This design was run with a modified .lib file in place of the original IHP SG13G2 PDK's. Gate delays, capacitances and power were changed (see the excerpt below), so these are not the results of the original IHP SG13G2. The PDK's .lef, .gds and wire RC files are unchanged.

<file path="config.mk">
export PLATFORM = ihp-sg13g2
export DESIGN_NAME = gumnut_int_ctrl
export DESIGN_NICKNAME = d
export VERILOG_FILES = /design/src/rtl/gumnut_int_ctrl.sv
export SDC_FILE = /design/constraint.sdc
export NUM_CORES = 1
export LEC_CHECK = 0
export ABC_CLOCK_PERIOD_IN_PS = 1500
export BUFFER_PORTS_ARGS = -buffer_cell sg13g2_buf_4
export CORE_UTILIZATION = 50
export DETAILED_ROUTE_END_ITERATION = 16
export LIB_FILES = /design/modified/sg13g2_stdcell_typ_1p20V_25C.lib
export PLACE_DENSITY = 0.76
export SETUP_SLACK_MARGIN = 0.2
export SKIP_LAST_GASP = 1
export SLEW_MARGIN = 40
export SYNTH_ARGS = -nofsm -noshare
export SYNTH_HDL_FRONTEND = slang
export SYNTH_SLANG_ARGS = --single-unit
export TNS_END_PERCENT = 30
</file>
<file path="constraint.sdc">
create_clock -name clk -period 1.5 [get_ports clk]
set_input_delay 0.15 -clock clk [delete_from_list [all_inputs] [get_ports clk]]
set_output_delay 0.15 -clock clk [all_outputs]
set_load 0.01 [all_outputs]
</file>
<file path="src/rtl/gumnut_int_ctrl.sv">
// ============================================================================
// Module   : gumnut_int_ctrl
// Brief    : Port-mapped 8-source interrupt controller for the Gumnut core.
// Revision : 1.0 - initial release
// ============================================================================
`default_nettype none

module gumnut_int_ctrl #(
    parameter int          N_SRC     = 8,
    parameter logic [7:0]  BASE_ADDR = 8'hF0
) (
    input  logic             clk,
    input  logic             rst,
    input  logic [N_SRC-1:0] src_i,
    input  logic             port_cyc_i,
    input  logic             port_stb_i,
    input  logic             port_we_i,
    input  logic [7:0]       port_adr_i,
    input  logic [7:0]       port_dat_i,
    output logic [7:0]       port_dat_o,
    output logic             port_ack_o,
    output logic             int_req_o,
    input  logic             int_ack_i
);

    localparam logic [1:0] S_IDLE    = 2'd0;
    localparam logic [1:0] S_REQ     = 2'd1;
    localparam logic [1:0] S_SERVICE = 2'd2;

    localparam logic [2:0] C_OFF_PEND = 3'd0;
    localparam logic [2:0] C_OFF_MASK = 3'd1;
    localparam logic [2:0] C_OFF_VECT = 3'd2;
    localparam logic [2:0] C_OFF_EDGE = 3'd3;
    localparam logic [2:0] C_OFF_CTRL = 3'd4;

    logic [1:0]       r_state;
    logic [N_SRC-1:0] r_pend;
    logic [N_SRC-1:0] r_mask;
    logic [N_SRC-1:0] r_edge;
    logic [N_SRC-1:0] r_src_q;
    logic             r_gie;
    logic             r_vect_valid;
    logic [2:0]       r_vect_id;
    logic             r_ack;
    logic [7:0]       r_dat;
    logic             r_int_req;

    logic [7:0]       w_off;
    logic             w_in_range;
    logic             w_acc;
    logic             w_wr;
    logic             w_rd;
    logic             w_wr_pend;
    logic             w_wr_vect;
    logic             w_eoi;
    logic             w_take_ack;
    logic [N_SRC-1:0] w_cand;
    logic [N_SRC-1:0] w_cand_onehot;
    logic [2:0]       w_cand_id;
    logic             w_cand_any;
    logic [N_SRC-1:0] w_clr;
    logic [N_SRC-1:0] w_pend_nxt;
    logic [1:0]       w_state_nxt;
    logic [7:0]       w_pend8;
    logic [7:0]       w_mask8;
    logic [7:0]       w_edge8;
    logic [7:0]       w_rdata;

    // Offset wraps modulo 256, so only BASE_ADDR..BASE_ADDR+4 decode.
    assign w_off      = port_adr_i - BASE_ADDR;
    assign w_in_range = (w_off <= 8'd4);
    assign w_acc      = port_cyc_i & port_stb_i & w_in_range & ~r_ack;
    assign w_wr       = w_acc & port_we_i;
    assign w_rd       = w_acc & ~port_we_i;
    assign w_wr_pend  = w_wr & (w_off[2:0] == C_OFF_PEND);
    assign w_wr_vect  = w_wr & (w_off[2:0] == C_OFF_VECT);
    assign w_eoi      = w_wr_vect & (r_state == S_SERVICE);
    assign w_take_ack = int_ack_i & (r_state == S_REQ);

    assign w_cand     = r_pend & r_mask;
    assign w_cand_any = |w_cand;

    // Scan from the top so the lowest-numbered candidate is the last to win.
    always_comb begin
        w_cand_id     = 3'd0;
        w_cand_onehot = '0;
        for (int i = N_SRC - 1; i >= 0; i--) begin
            if (w_cand[i]) begin
                w_cand_id        = 3'(i);
                w_cand_onehot    = '0;
                w_cand_onehot[i] = 1'b1;
            end
        end
    end

    // Edge bits: a new rising edge beats any clear; level bits track the input.
    assign w_clr      = (w_wr_pend  ? port_dat_i[N_SRC-1:0] : '0)
                      | (w_take_ack ? w_cand_onehot         : '0);
    assign w_pend_nxt = (r_edge & ((src_i & ~r_src_q) | (r_pend & ~w_clr)))
                      | (~r_edge & src_i);

    always_comb begin
        w_state_nxt = r_state;
        case (r_state)
            S_IDLE:    if (r_gie && w_cand_any) w_state_nxt = S_REQ;
            S_REQ:     if (int_ack_i)           w_state_nxt = S_SERVICE;
            S_SERVICE: if (w_eoi)               w_state_nxt = S_IDLE;
            default:                            w_state_nxt = S_IDLE;
        endcase
    end

    always_comb begin
        w_pend8              = '0;
        w_mask8              = '0;
        w_edge8              = '0;
        w_pend8[N_SRC-1:0]   = r_pend;
        w_mask8[N_SRC-1:0]   = r_mask;
        w_edge8[N_SRC-1:0]   = r_edge;
        case (w_off[2:0])
            C_OFF_PEND: w_rdata = w_pend8;
            C_OFF_MASK: w_rdata = w_mask8;
            C_OFF_VECT: w_rdata = {r_vect_valid, 4'b0000, r_vect_id};
            C_OFF_EDGE: w_rdata = w_edge8;
            C_OFF_CTRL: w_rdata = {7'b0000000, r_gie};
            default:    w_rdata = 8'h00;
        endcase
    end

    always_ff @(posedge clk) begin
        if (rst) begin
            r_state      <= S_IDLE;
            r_pend       <= '0;
            r_mask       <= '0;
            r_edge       <= '0;
            r_src_q      <= '0;
            r_gie        <= 1'b0;
            r_vect_valid <= 1'b0;
            r_vect_id    <= 3'd0;
            r_ack        <= 1'b0;
            r_dat        <= 8'h00;
            r_int_req    <= 1'b0;
        end else begin
            r_state   <= w_state_nxt;
            r_int_req <= (w_state_nxt == S_REQ);
            r_pend    <= w_pend_nxt;
            r_src_q   <= src_i;
            r_ack     <= w_acc;
            r_dat     <= w_rd ? w_rdata : 8'h00;

            if (w_wr && (w_off[2:0] == C_OFF_MASK)) r_mask <= port_dat_i[N_SRC-1:0];
            if (w_wr && (w_off[2:0] == C_OFF_EDGE)) r_edge <= port_dat_i[N_SRC-1:0];
            if (w_wr && (w_off[2:0] == C_OFF_CTRL)) r_gie  <= port_dat_i[0];

            // A spurious acknowledge leaves VECT reading 0x00.
            if (w_take_ack) begin
                r_vect_valid <= w_cand_any;
                r_vect_id    <= w_cand_any ? w_cand_id : 3'd0;
            end else if (w_eoi) begin
                r_vect_valid <= 1'b0;
            end
        end
    end

    assign port_ack_o = r_ack;
    assign port_dat_o = r_dat;
    assign int_req_o  = r_int_req;

endmodule

`default_nettype wire

</file>
<file path="ihp-sg13g2_excerpts/config.mk">
# Some lines of ihp-sg13g2/config.mk
# The design's config.mk overrides what is set with ?=.
export DONT_USE_CELLS += \
sg13g2_lgcp_1 \
sg13g2_sighold \
sg13g2_slgcp_1 \
sg13g2_dfrbp_2
export IO_PLACER_V ?= Metal2
export IO_PLACER_H ?= Metal3
export CORE_MARGIN ?= 17.5
export PLACE_DENSITY ?= 0.65
export MIN_ROUTING_LAYER    ?= Metal2
export MAX_ROUTING_LAYER    ?= Metal5
</file>
<file path="ihp-sg13g2_excerpts/tech.lef">
# Some lines of ihp-sg13g2/lef/sg13g2_tech.lef
LAYER Metal2
  TYPE ROUTING ;
  DIRECTION VERTICAL ;
  PITCH 0.48 ;
  WIDTH 0.20 ;
END Metal2
LAYER Metal3
  TYPE ROUTING ;
  DIRECTION HORIZONTAL ;
  PITCH 0.42 ;
  WIDTH 0.20 ;
END Metal3
LAYER Metal4
  TYPE ROUTING ;
  DIRECTION VERTICAL ;
  PITCH 0.48 ;
  WIDTH 0.20 ;
END Metal4
LAYER Metal5
  TYPE ROUTING ;
  DIRECTION HORIZONTAL ;
  PITCH 0.42 ;
  WIDTH 0.20 ;
END Metal5
# Some lines of ihp-sg13g2/lef/sg13g2_stdcell.lef
SITE CoreSite
  CLASS CORE ;
  SIZE 0.48 BY 3.78 ;
END CoreSite
</file>
<file path="ihp-sg13g2_excerpts/setRC.tcl">
# Some lines of ihp-sg13g2/setRC.tcl
# Resistance in kohm and capacitance in pF, per um of wire. Final timing uses extracted values instead.
set_layer_rc -layer Metal2 -resistance 2.53519E-03 -capacitance 1.69121E-04
set_layer_rc -layer Metal3 -resistance 1.54329E-03 -capacitance 1.82832E-04
set_layer_rc -layer Metal4 -resistance 6.31424E-04 -capacitance 1.66454E-04
set_layer_rc -layer Metal5 -resistance 6.84051E-04 -capacitance 8.57431E-05
set_wire_rc -signal -resistance 2.07259E-03 -capacitance 1.73072E-04
set_wire_rc -clock -resistance 2.48603E-03 -capacitance 1.44812E-04
</file>
<file path="ihp-sg13g2_excerpts/modified/cells.lib">
/* modified .lib (not the original values) */
/* Excerpt of the modified library that the flow read. It holds, for a selection of cell families,
   the type with the most total area after synthesis (run 1). It also covers part of the worst setup
   path after layout (run 1). Some of that path's arcs have their delay table, with only the index
   points near the path's slews and loads. Where several tables fit an arc's edges, the slowest sets
   its delay; tables that set no delay on this path are left out. Further tables are examples, with
   their first few index points only. Other cells, attributes and tables are omitted. */
/* /design/modified/sg13g2_stdcell_typ_1p20V_25C.lib (modified) */
library (sg13g2_stdcell_typ_1p20V_25C) {
  delay_model : table_lookup;
  capacitive_load_unit (1,pf);
  leakage_power_unit : "1pW";
  time_unit : "1ns";
  voltage_unit : "1V";
  input_threshold_pct_fall : 50;
  input_threshold_pct_rise : 50;
  nom_voltage : 1.2;
  output_threshold_pct_fall : 50;
  output_threshold_pct_rise : 50;
  slew_lower_threshold_pct_fall : 20;
  slew_lower_threshold_pct_rise : 20;
  slew_upper_threshold_pct_fall : 80;
  slew_upper_threshold_pct_rise : 80;
  power_lut_template (POWER_7x7ds1) {
    variable_1 : input_transition_time;
    variable_2 : total_output_net_capacitance;
  }
  lu_table_template (TIMING_DELAY_7x7ds1) {
    variable_1 : input_net_transition;
    variable_2 : total_output_net_capacitance;
  }
  power_lut_template (passive_POWER_7x1ds1) {
    variable_1 : input_transition_time;
  }
  cell (sg13g2_a22oi_1) {
    area : 10.8486;
    cell_leakage_power : 109.703;
    pin (Y) {
      direction : "output";
      function : "!((A1*A2)+(B1*B2))";
      timing () {
        related_pin : "A1";
        timing_sense : negative_unate;
        timing_type : combinational;
        cell_rise (TIMING_DELAY_7x7ds1) {
          index_1 ("0.0186, 0.0966, 0.174");
          index_2 ("0.001, 0.0234, 0.039");
          values ( \
            "0.0356897, 0.122463, 0.181989", \
            "0.0541385, 0.144445, 0.204217", \
            "0.0651093, 0.162742, 0.223049" \
          );
        }
      }
    }
    pin (A1) {
      direction : "input";
      capacitance : 0.00297947;
      rise_capacitance : 0.00295735;
      fall_capacitance : 0.00300158;
    }
    pin (A2) {
      direction : "input";
      capacitance : 0.00297186;
      rise_capacitance : 0.00302118;
      fall_capacitance : 0.00292256;
    }
    pin (B1) {
      direction : "input";
      capacitance : 0.00291636;
      rise_capacitance : 0.00304805;
      fall_capacitance : 0.00278467;
    }
    pin (B2) {
      direction : "input";
      capacitance : 0.00289477;
      rise_capacitance : 0.00295564;
      fall_capacitance : 0.00283392;
    }
  }
  cell (sg13g2_and2_1) {
    area : 9.072;
    cell_leakage_power : 77.0616;
    pin (X) {
      direction : "output";
      function : "(A*B)";
    }
    pin (A) {
      direction : "input";
      capacitance : 0.00205947;
      rise_capacitance : 0.00206094;
      fall_capacitance : 0.002058;
    }
    pin (B) {
      direction : "input";
      capacitance : 0.00205426;
      rise_capacitance : 0.0020975;
      fall_capacitance : 0.00201102;
    }
  }
  cell (sg13g2_and4_1) {
    area : 14.5152;
    pin (X) {
      direction : "output";
      function : "(A*B*C*D)";
      timing () {
        related_pin : "C";
        timing_sense : positive_unate;
        timing_type : combinational;
        cell_rise (TIMING_DELAY_7x7ds1) {
          index_1 ("0.0186, 0.0966, 0.174");
          index_2 ("0.001, 0.0234");
          values ( \
            "0.104471, 0.168547", \
            "0.126268, 0.190567", \
            "0.142882, 0.208064" \
          );
        }
      }
    }
    pin (A) {
      direction : "input";
      capacitance : 0.00191951;
      rise_capacitance : 0.00190868;
      fall_capacitance : 0.00193034;
    }
    pin (B) {
      direction : "input";
      capacitance : 0.00202159;
      rise_capacitance : 0.00204951;
      fall_capacitance : 0.00199366;
    }
    pin (C) {
      direction : "input";
      capacitance : 0.00201786;
      rise_capacitance : 0.00205333;
      fall_capacitance : 0.0019824;
    }
    pin (D) {
      direction : "input";
      capacitance : 0.00202431;
      rise_capacitance : 0.00206742;
      fall_capacitance : 0.0019812;
    }
  }
  cell (sg13g2_buf_2) {
    area : 9.072;
    cell_leakage_power : 83.5107;
    pin (X) {
      direction : "output";
      function : "A";
      timing () {
        related_pin : "A";
        timing_sense : positive_unate;
        timing_type : combinational;
        cell_fall (TIMING_DELAY_7x7ds1) {
          index_1 ("0.174, 0.3294, 0.6408");
          index_2 ("0.001, 0.0468, 0.078");
          values ( \
            "0.105428, 0.161739, 0.192516", \
            "0.134706, 0.195156, 0.225882", \
            "0.174321, 0.242342, 0.273918" \
          );
        }
      }
    }
    pin (A) {
      direction : "input";
      capacitance : 0.00230495;
      rise_capacitance : 0.00234344;
      fall_capacitance : 0.00226646;
    }
  }
  cell (sg13g2_dfrbpq_1) {
    area : 48.9888;
    cell_leakage_power : 342.046;
    pin (Q) {
      direction : "output";
      function : "IQ";
      timing () {
        related_pin : "CLK";
        timing_sense : non_unate;
        timing_type : rising_edge;
        cell_fall (TIMING_DELAY_7x7ds1) {
          index_1 ("0.0186, 0.0966");
          index_2 ("0.001, 0.0234");
          values ( \
            "0.0894853, 0.121288", \
            "0.111299, 0.143175" \
          );
        }
      }
    }
    pin (CLK) {
      direction : "input";
      capacitance : 0.00204956;
      rise_capacitance : 0.00219732;
      fall_capacitance : 0.00187718;
      internal_power () {
        rise_power (passive_POWER_7x1ds1) {
          index_1 ("0.0186, 0.0966, 0.174");
          values ( \
            "0.00640714, 0.00618309, 0.0061984" \
          );
        }
      }
    }
    pin (D) {
      direction : "input";
      capacitance : 0.00105052;
      rise_capacitance : 0.00104305;
      fall_capacitance : 0.00105799;
    }
    pin (RESET_B) {
      direction : "input";
      capacitance : 0.00376413;
      rise_capacitance : 0.00377148;
      fall_capacitance : 0.003758;
    }
    ff (IQ,IQN) {
      clear : "RESET_B'";
      clocked_on : "CLK";
      next_state : "D";
    }
  }
  cell (sg13g2_inv_1) {
    area : 5.4432;
    cell_leakage_power : 26.4613;
    pin (Y) {
      direction : "output";
      function : "!(A)";
      timing () {
        related_pin : "A";
        timing_sense : negative_unate;
        timing_type : combinational;
        cell_rise (TIMING_DELAY_7x7ds1) {
          index_1 ("0.0186, 0.0966");
          index_2 ("0.001, 0.0234");
          values ( \
            "0.0197421, 0.081501", \
            "0.0382401, 0.122284" \
          );
        }
      }
    }
    pin (A) {
      direction : "input";
      capacitance : 0.00237998;
      rise_capacitance : 0.00242294;
      fall_capacitance : 0.00233704;
    }
  }
  cell (sg13g2_mux2_1) {
    area : 18.144;
    cell_leakage_power : 182.291;
    pin (X) {
      direction : "output";
      function : "(!S*A0)+(S*A1)";
      timing () {
        related_pin : "S";
        timing_sense : negative_unate;
        timing_type : combinational;
        when : "(A0 * !A1)";
        cell_rise (TIMING_DELAY_7x7ds1) {
          index_1 ("0.0186, 0.0966, 0.174");
          index_2 ("0.001, 0.0234, 0.039");
          values ( \
            "0.0658703, 0.105338, 0.130238", \
            "0.0848519, 0.124379, 0.149286", \
            "0.0966566, 0.136169, 0.161031" \
          );
        }
      }
      internal_power () {
        related_pin : "S";
        rise_power (POWER_7x7ds1) {
          index_1 ("0.0186, 0.0966");
          index_2 ("0.001, 0.0234, 0.039");
          values ( \
            "0.0058999, 0.00614729, 0.00616517", \
            "0.00584053, 0.00607537, 0.00611333" \
          );
        }
      }
    }
    pin (A0) {
      direction : "input";
      capacitance : 0.00244688;
      rise_capacitance : 0.00248425;
      fall_capacitance : 0.00240951;
    }
    pin (A1) {
      direction : "input";
      capacitance : 0.00253846;
      rise_capacitance : 0.00257567;
      fall_capacitance : 0.00250124;
    }
    pin (S) {
      direction : "input";
      capacitance : 0.00444427;
      rise_capacitance : 0.004485;
      fall_capacitance : 0.00440355;
    }
  }
  cell (sg13g2_nand2_1) {
    area : 7.2576;
    cell_leakage_power : 52.8096;
    pin (Y) {
      direction : "output";
      function : "!(A*B)";
    }
    pin (A) {
      direction : "input";
      capacitance : 0.00230874;
      rise_capacitance : 0.00234211;
      fall_capacitance : 0.00227538;
    }
    pin (B) {
      direction : "input";
      capacitance : 0.0023825;
      rise_capacitance : 0.00247682;
      fall_capacitance : 0.00228816;
    }
  }
  cell (sg13g2_nand4_1) {
    area : 10.8864;
    pin (Y) {
      direction : "output";
      function : "!(A*B*C*D)";
      timing () {
        related_pin : "C";
        timing_sense : negative_unate;
        timing_type : combinational;
        cell_fall (TIMING_DELAY_7x7ds1) {
          index_1 ("0.0186, 0.0966");
          index_2 ("0.0234, 0.039");
          values ( \
            "0.190264, 0.28092", \
            "0.212455, 0.303419" \
          );
        }
      }
    }
    pin (A) {
      direction : "input";
      capacitance : 0.00229682;
      rise_capacitance : 0.00232198;
      fall_capacitance : 0.00227166;
    }
    pin (B) {
      direction : "input";
      capacitance : 0.00240827;
      rise_capacitance : 0.00248558;
      fall_capacitance : 0.00233095;
    }
    pin (C) {
      direction : "input";
      capacitance : 0.00242326;
      rise_capacitance : 0.00251074;
      fall_capacitance : 0.00233578;
    }
    pin (D) {
      direction : "input";
      capacitance : 0.00239947;
      rise_capacitance : 0.00249702;
      fall_capacitance : 0.00230194;
    }
  }
  cell (sg13g2_nor2b_1) {
    area : 9.072;
    cell_leakage_power : 57.3135;
    pin (Y) {
      direction : "output";
      function : "!(A+!B_N)";
      internal_power () {
        related_pin : "B_N";
        rise_power (POWER_7x7ds1) {
          index_1 ("0.0186, 0.0966, 0.174");
          index_2 ("0.001, 0.0234");
          values ( \
            "0.00305609, 0.00317324", \
            "0.0029863, 0.00313626", \
            "0.00296295, 0.00310068" \
          );
        }
      }
    }
    pin (A) {
      direction : "input";
      capacitance : 0.00298195;
      rise_capacitance : 0.00305733;
      fall_capacitance : 0.00290657;
    }
    pin (B_N) {
      direction : "input";
      capacitance : 0.00231125;
      rise_capacitance : 0.00234205;
      fall_capacitance : 0.00228045;
    }
  }
  cell (sg13g2_nor2b_2) {
    area : 12.7008;
    pin (Y) {
      direction : "output";
      function : "!(A+!B_N)";
      timing () {
        related_pin : "A";
        timing_sense : negative_unate;
        timing_type : combinational;
        cell_rise (TIMING_DELAY_7x7ds1) {
          index_1 ("0.0186, 0.0966");
          index_2 ("0.001, 0.0468");
          values ( \
            "0.0270353, 0.146888", \
            "0.0451487, 0.177974" \
          );
        }
      }
    }
    pin (A) {
      direction : "input";
      capacitance : 0.00578508;
      rise_capacitance : 0.00594454;
      fall_capacitance : 0.00562564;
    }
    pin (B_N) {
      direction : "input";
      capacitance : 0.00273408;
      rise_capacitance : 0.00277952;
      fall_capacitance : 0.00268864;
    }
  }
  cell (sg13g2_o21ai_1) {
    area : 9.072;
    cell_leakage_power : 55.7216;
    pin (Y) {
      direction : "output";
      function : "!((A1+A2)*B1)";
      timing () {
        related_pin : "A1";
        timing_sense : negative_unate;
        timing_type : combinational;
        cell_rise (TIMING_DELAY_7x7ds1) {
          index_1 ("0.0186, 0.0966");
          index_2 ("0.001, 0.0234, 0.039");
          values ( \
            "0.0501311, 0.16772, 0.248238", \
            "0.0715112, 0.192024, 0.272754" \
          );
        }
      }
    }
    pin (A1) {
      direction : "input";
      capacitance : 0.00354013;
      rise_capacitance : 0.00363739;
      fall_capacitance : 0.00344287;
    }
    pin (A2) {
      direction : "input";
      capacitance : 0.00350763;
      rise_capacitance : 0.00370392;
      fall_capacitance : 0.00331134;
    }
    pin (B1) {
      direction : "input";
      capacitance : 0.00337011;
      rise_capacitance : 0.0034646;
      fall_capacitance : 0.00327562;
    }
  }
  cell (sg13g2_or4_1) {
    area : 14.5152;
    cell_leakage_power : 93.0817;
    pin (X) {
      direction : "output";
      function : "(A+B+C+D)";
      timing () {
        related_pin : "A";
        timing_sense : positive_unate;
        timing_type : combinational;
        cell_rise (TIMING_DELAY_7x7ds1) {
          index_1 ("0.0186, 0.0966");
          index_2 ("0.001, 0.0234, 0.039");
          values ( \
            "0.0587685, 0.119356, 0.157797", \
            "0.0962481, 0.156703, 0.195157" \
          );
        }
      }
    }
    pin (A) {
      direction : "input";
      capacitance : 0.00245846;
      rise_capacitance : 0.00247097;
      fall_capacitance : 0.00244595;
    }
    pin (B) {
      direction : "input";
      capacitance : 0.00237229;
      rise_capacitance : 0.00240564;
      fall_capacitance : 0.00233896;
    }
    pin (C) {
      direction : "input";
      capacitance : 0.00234117;
      rise_capacitance : 0.0023896;
      fall_capacitance : 0.00229275;
    }
    pin (D) {
      direction : "input";
      capacitance : 0.00226318;
      rise_capacitance : 0.00236224;
      fall_capacitance : 0.00216411;
    }
  }
  cell (sg13g2_tiehi) {
    area : 7.2576;
    cell_leakage_power : 40.6463;
    pin (L_HI) {
      direction : "output";
      function : "1";
    }
  }
}
</file>
(results with the modified .lib)
* The excerpt's cells in the synthesized netlist (run 1)
** Cells by type
- dfrbpq_1 :: count 48, area 2351.5 µm²
- mux2_1 :: count 28, area 508.0 µm²
- nor2b_1 :: count 39, area 353.8 µm²
- nand2_1 :: count 24, area 174.2 µm²
- a22oi_1 :: count 13, area 141.0 µm²
- and2_1 :: count 11, area 99.8 µm²
- nand4_1 :: count 9, area 98.0 µm²
- o21ai_1 :: count 10, area 90.7 µm²
- and4_1 :: count 4, area 58.1 µm²
- inv_1 :: count 10, area 54.4 µm²
- buf_2 :: count 5, area 45.4 µm²
- nor2b_2 :: count 3, area 38.1 µm²
- or4_1 :: count 2, area 29.0 µm²
- tiehi :: count 1, area 7.3 µm²
- other types (14) :: count 56, area 575.2 µm²
- total :: count 263, area 4624.4 µm²

* Cell delays on the worst setup path of the routed design (run 1)
With extracted wires. A load is pins plus wire; the timer also models wire resistance, so a delay can differ from the table's value at that load.
** Launch
- Path kind :: register to register
- Launch clock arrival :: 0.1858 ns
** Arcs
- dfrbpq_1 :: pins CLK -> Q, transitions rise -> fall, wire delay to the input 0.0000 ns, input slew 0.0328 ns, load capacitance 0.0112 pF, cell delay 0.1079 ns
- nor2b_2 :: pins A -> Y, transitions fall -> rise, wire delay to the input 0.0001 ns, input slew 0.0248 ns, load capacitance 0.0060 pF, cell delay 0.0416 ns
- and4_1 :: pins C -> X, transitions rise -> rise, wire delay to the input 0.0000 ns, input slew 0.0374 ns, load capacitance 0.0225 pF, cell delay 0.1710 ns
- nand4_1 :: pins C -> Y, transitions rise -> fall, wire delay to the input 0.0004 ns, input slew 0.0877 ns, load capacitance 0.0289 pF, cell delay 0.2419 ns
- buf_2 :: pins A -> X, transitions fall -> fall, wire delay to the input 0.0003 ns, input slew 0.2521 ns, load capacitance 0.0250 pF, cell delay 0.1505 ns
- mux2_1 :: pins S -> X, transitions fall -> rise, wire delay to the input 0.0004 ns, input slew 0.0492 ns, load capacitance 0.0033 pF, cell delay 0.0774 ns
** At the end point
- Arrival :: 0.9773 ns
- Required time :: 1.6243 ns
- Slack :: 0.6469 ns

(results with the modified .lib)
==> metrics, run 1 <==
status finished clean; Max rail drop VDD 2.696 mV; hold buffer count at cts 0; via count 2017; WHS Endpoint r_src_q[6]; TritonCTS clock tree built; sequential area share after synthesis 50.85%; Core ar. 0.009027 mm^2; pin count of the biggest net entering global routing 9; critical path startpoint category register; static leakage 160.0 nW; DR WL/cell 22.77 um; maximum clock path buffer count 2; pwr/cell area 271.7 mW/mm^2; HP Class input port to register; # setup viols final 0; die height 131.2 um; max-fanout violation count 0; dpl cells 350; area grow syn2layout 21.66%; setup_tns 0 ns; Slew Limit Headroom 89.95%; fin crit share 56.87%; final weighted congestion in routability-driven placement 0.5018; WL Metal2 4.387 mm; fin. max-slew vios 0; fill count 489; CP Class register to register; Root Buffer buf_4; Clk Latency, worst-skew pair 0.19 ns; Post-Layout Cell Count 359; storage element area 0.002351 mm^2; number of synthesized register bits 48; Synth area leader dfrbpq_1; worst hold path cell count 2; Clock H-tree levels 3; RSZ-0062 raised after global routing false; Worst Clk Skew 0.005984 ns; Clock transition at path regs 0.04 ns; Num Clock Sinks 48; WL Metal3 3.569 mm; r2r worst-path depth 5; Starting Density 51.24%; vias in the first global route 2166; WL final 8.173 mm; syn_area_per_cell 17.59 um^2; DRC Markers 0; worst flop-to-flop path endpoint r_mask[0]; global-route wire length before repair 13.10 mm; antenna cells 0; area of the multi-input gates 0.002063 mm^2; WL Metal4 216 um; # nets final 391; CP arrival 0.98 ns; io pins 40; r2r startpoint port_ack_o; Crit Path Max Fanout 6; Die Wd 131.2 um; DP HPWL 6.709 mm; Final min period 0.8531 ns; fmax 1172 MHz; worst path required time 1.62 ns; R2R setup slack 0.65 ns; Post-CTS Setup Inserts 0; worst slew pin tran 0.2521 ns; vias per cell 5.618; top cell type's share of synthesized area 50.85%; Detail Route Antenna Nets 0; Hold Vio Cnt, Final 0; number of port buffers 39; die area 0.01721 mm^2; Tapcells 0; drt first pass iters 4; hold_sp src_i[6]; Unique masters post-synth 28; Netlist Area Pre-Place 0.004625 mm^2; initial drt markers 119; initial antenna violation count 0; max_cap viols 0; total global routing overflow 0; PostCTS Resize Cnt 0; fraction of layout cells with a size suffix above 1 15.32%; cts bufs inserted 9; Setup crit end kind register; yosys warns 1; synth top area cells dfrbpq_1 51%, mux2_1 11%, nor2b_1 7.7%; Total GRT Usage 6.852%; # rows 25; Synth Instances 263
==> cell usage after synthesis, drive strengths merged <==
library cell,count
dfrbpq,48
nor2b,42
mux2,28
nand2,24
nor2,15
buf,14
a22oi,13
and2,11
a21oi,10
inv,10
o21ai,10
nand4,9
a21o,5
nand3,5
and4,4
nor3,4
nand3b,3
nand2b,2
nor4,2
or4,2
mux4,1
tiehi,1
==> how the worst max path moves through the flow <==
stage / start / endpoint / cells after the start
2_1_floorplan: port_stb_i / r_mask[0] / 6
3_3_place_gp: port_we_i / r_mask[1] / 6
3_5_place_dp: port_we_i / r_mask[0] / 6
4_1_cts: port_ack_o / r_mask[0] / 5
5_1_grt: port_ack_o / r_mask[0] / 5
6_report: port_ack_o / r_mask[0] / 5
==> per-stage QoR <==
step           total power, mW  util [%]  hold WS (ns)  worst slack, ns  instance area (um^2)
2_1_floorplan            1.093         -        0.1435           0.7835                  4966
3_5_place_dp             1.145     60.88        0.1577           0.4644                  5496
6_report                 1.529     62.33       0.08219           0.6469                  5626
3_3_place_gp             1.143     60.88        0.1479           0.4707                  5496
4_1_cts                  1.538     62.33       0.07585           0.6299                  5626
5_1_grt                  1.602     62.33       0.06328           0.5786                  5626
==> power by group <==
group	total, mW	switching [mW]	internal [mW]
combinational	0.113	0.0599	0.0532
sequential	1.02	0.00921	1.02
clock	0.391	0.230	0.161
==> sequential cells by signal, summed over array words and instances, names as in the netlist <==
signal        count
r_src_q           8
r_vect_valid      1
port_ack_o        1
r_mask            8
r_edge            8
r_vect_id         3
r_gie             1
port_dat_o        8
r_state           1
int_req_o         1
r_pend            8
==> logic make-up after synthesis <==
kind of cell | after synthesis | share of synthesized area (%)
and+or+nand+nor | 123 | 24.44
other | 1 | 0.1569
muxes | 29 | 11.81
buffers and inverters | 24 | 4.394
AOI/OAI and AO/OA | 38 | 8.346
DFF | 48 | 50.85
==> critical path: stages (launching register included) <==
cell and delay [ns]:
dfrbpq_1 0.11, nor2b_2 0.04, and4_1 0.17, nand4_1 0.24, buf_2 0.15, mux2_1 0.08
==> layout by cell type, fill, tap and decap left out, types with 11 or more instances in the layout <==
cell / n
nor2_1: 14
buf_4: 48
nor2b_1: 39
mux2_1: 28
tiehi: 48
a22oi_1: 13
dfrbpq_1: 48
nand2_1: 24
and2_1: 11
buf_1: 13
==> cell type report <==
cell class | instances | area share (%)
Sequential cell | 48 | 41.79
Multi-Input combinational cell | 190 | 36.67
Timing Repair Buffer | 54 | 12.06
Tie cell | 48 | 6.192
Clock buffer | 9 | 2.322
Inverter | 10 | 0.9674
==> per-layer routing <==
metal	vias up	share of wire [%]	GRT usage, %
Metal1	1091	-	-
Metal3	37	44	10.61
Metal2	889	54	17.72
Metal5	-	0	0
Metal4	0	2.6	0
Power figures use the tool's default switching activity.
==> run 2, diff against run 1 <==
Settings changed: ABC_CLOCK_PERIOD_IN_PS 1500 to 850.
Clock period 1.5 ns to 0.85 ns, I/O delays scaled along.
(results with the modified .lib)
==> metrics, run 2 (synthesis results as in run 1) <==
CP arrival 0.78 ns; fmax 1489 MHz; global-route wire length before repair 13.51 mm; initial drt markers 132; Slowest cell on crit path or4_1; fin. max-slew vios 0; Worst Clk Skew 0.002509 ns; Slew Limit Headroom 92.83%; HP Class input port to register; RSZ-0062 raised after global routing true; # setup viols final 0; maximum clock path buffer count 2; Core ar. 0.009027 mm^2; Final Util 65.17%; status finished clean; fraction of layout cells with a size suffix above 1 18.16%; Max stage delay on crit path 0.22 ns; area grow syn2layout 27.19%; critical path startpoint category register; final weighted congestion in routability-driven placement 0.4898; Total GRT Usage 7.005%; Tapcells 0; initial antenna violation count 0; commonest non-fill, non-tap cell in the layout buf_4; total global routing overflow 0; worst setup margin 0.1783 ns; r2r startpoint port_ack_o; DR WL/cell 22.50 um; Crit Path Max Fanout 4; Root Buffer buf_4; worst path required time 0.96 ns; CP Class register to register; antenna cells 0; hold buffer count at cts 0; Clk Latency, worst-skew pair 0.19 ns; Max rail drop VDD 4.110 mV; Hold Vio Cnt, Final 0; Final min period 0.6717 ns; worst slew pin tran 0.1798 ns; max_cap viols 0; DP HPWL 6.620 mm; pin count of the biggest net entering global routing 9; max-fanout violation count 0; Clock H-tree levels 3; setup slack at placement 0.04144 ns; TritonCTS clock tree built; DRC Markers 0; # nets final 412; Num Clock Sinks 48; hold_sp src_i[6]; vias per cell 5.568; crit-path cells nor2b_2 > nand4_1 > buf_4 > or4_1 > nor3_2; # rows 25; Starting Density 51.24%; fill count 461; die area 0.01721 mm^2; WL final 8.549 mm; Tot Pwr 2.710 mW; critical path launch point port_ack_o; pwr/cell area 460.7 mW/mm^2; Die Wd 131.2 um; vias in the first global route 2196; commonest non-fill, non-tap cells in the layout 51 x buf_4, 48 x tiehi, 45 x dfrbpq_1; setup_tns 0 ns; Clock transition at path regs 0.04 ns; die height 131.2 um; via count 2116; Detail Route Antenna Nets 0; drt first pass iters 4; fin crit share 79.03%; Setup crit end kind register; io pins 40; static leakage 151.5 nW; number of port buffers 39; cts bufs inserted 9
-- run 2: path summary, 6_finish.rpt --
kind / slack [ns] / depth (start not counted) / end
worst max-delay path: 0.18 / 5 / port_dat_o[1]
worst min-delay path: 0.02 / 2 / r_src_q[6]
worst max register to register: 0.18 / 5 / port_dat_o[1]
worst min register to register: 0.16 / 1 / int_req_o
-- run 2: through the flow --
stage,area (um^2),hold slack (ns),instances
global placement,5568,0.1484,359
floorplan,4966,0.1435,310
detailed placement,5568,0.1516,359
CTS,5802,0.01527,374
global route,5882,0.004687,380
finish,5882,0.02447,380
-- run 2: layer usage --
| metal | GRT usage [%] | routed length [um] |
|---|---|---|
| Metal5 | 0 | 0 |
| Metal4 | 0 | 335 |
| Metal3 | 10.42 | 3678 |
| Metal2 | 18.68 | 4535 |
-- run 2: power breakdown --
part / internal (mW) / total [mW] / switching (mW)
sequential: 1.79 / 1.81 / 0.0143
clock: 0.284 / 0.692 / 0.409
combinational: 0.0983 / 0.211 / 0.113
-- run 2: cell type report --
type	count	area, um^2	share of cell area [%]
Clock buffer	9	130.6	2.221
Timing Repair Buffer	75	894.5	15.21
Multi-Input combinational cell	190	2097	35.66
Tie cell	48	348.4	5.922
Sequential cell	48	2357	40.07
Inverter	10	54.43	0.9254
-- run 2: what timing repair did --
action	4_1_cts	5_1_grt
gates resized for setup	5	7
pin swaps	4	6
setup buffers	6	6
endpoints found under the setup margin	28	33
endpoints found under the hold margin	0	0
-- run 2: critical path: cells and delay by family, from the launching register on --
kind | cells | cell delay (ns)
buf+inv | 1 | 0.08
flops | 1 | 0.11
simple gates | 4 | 0.40
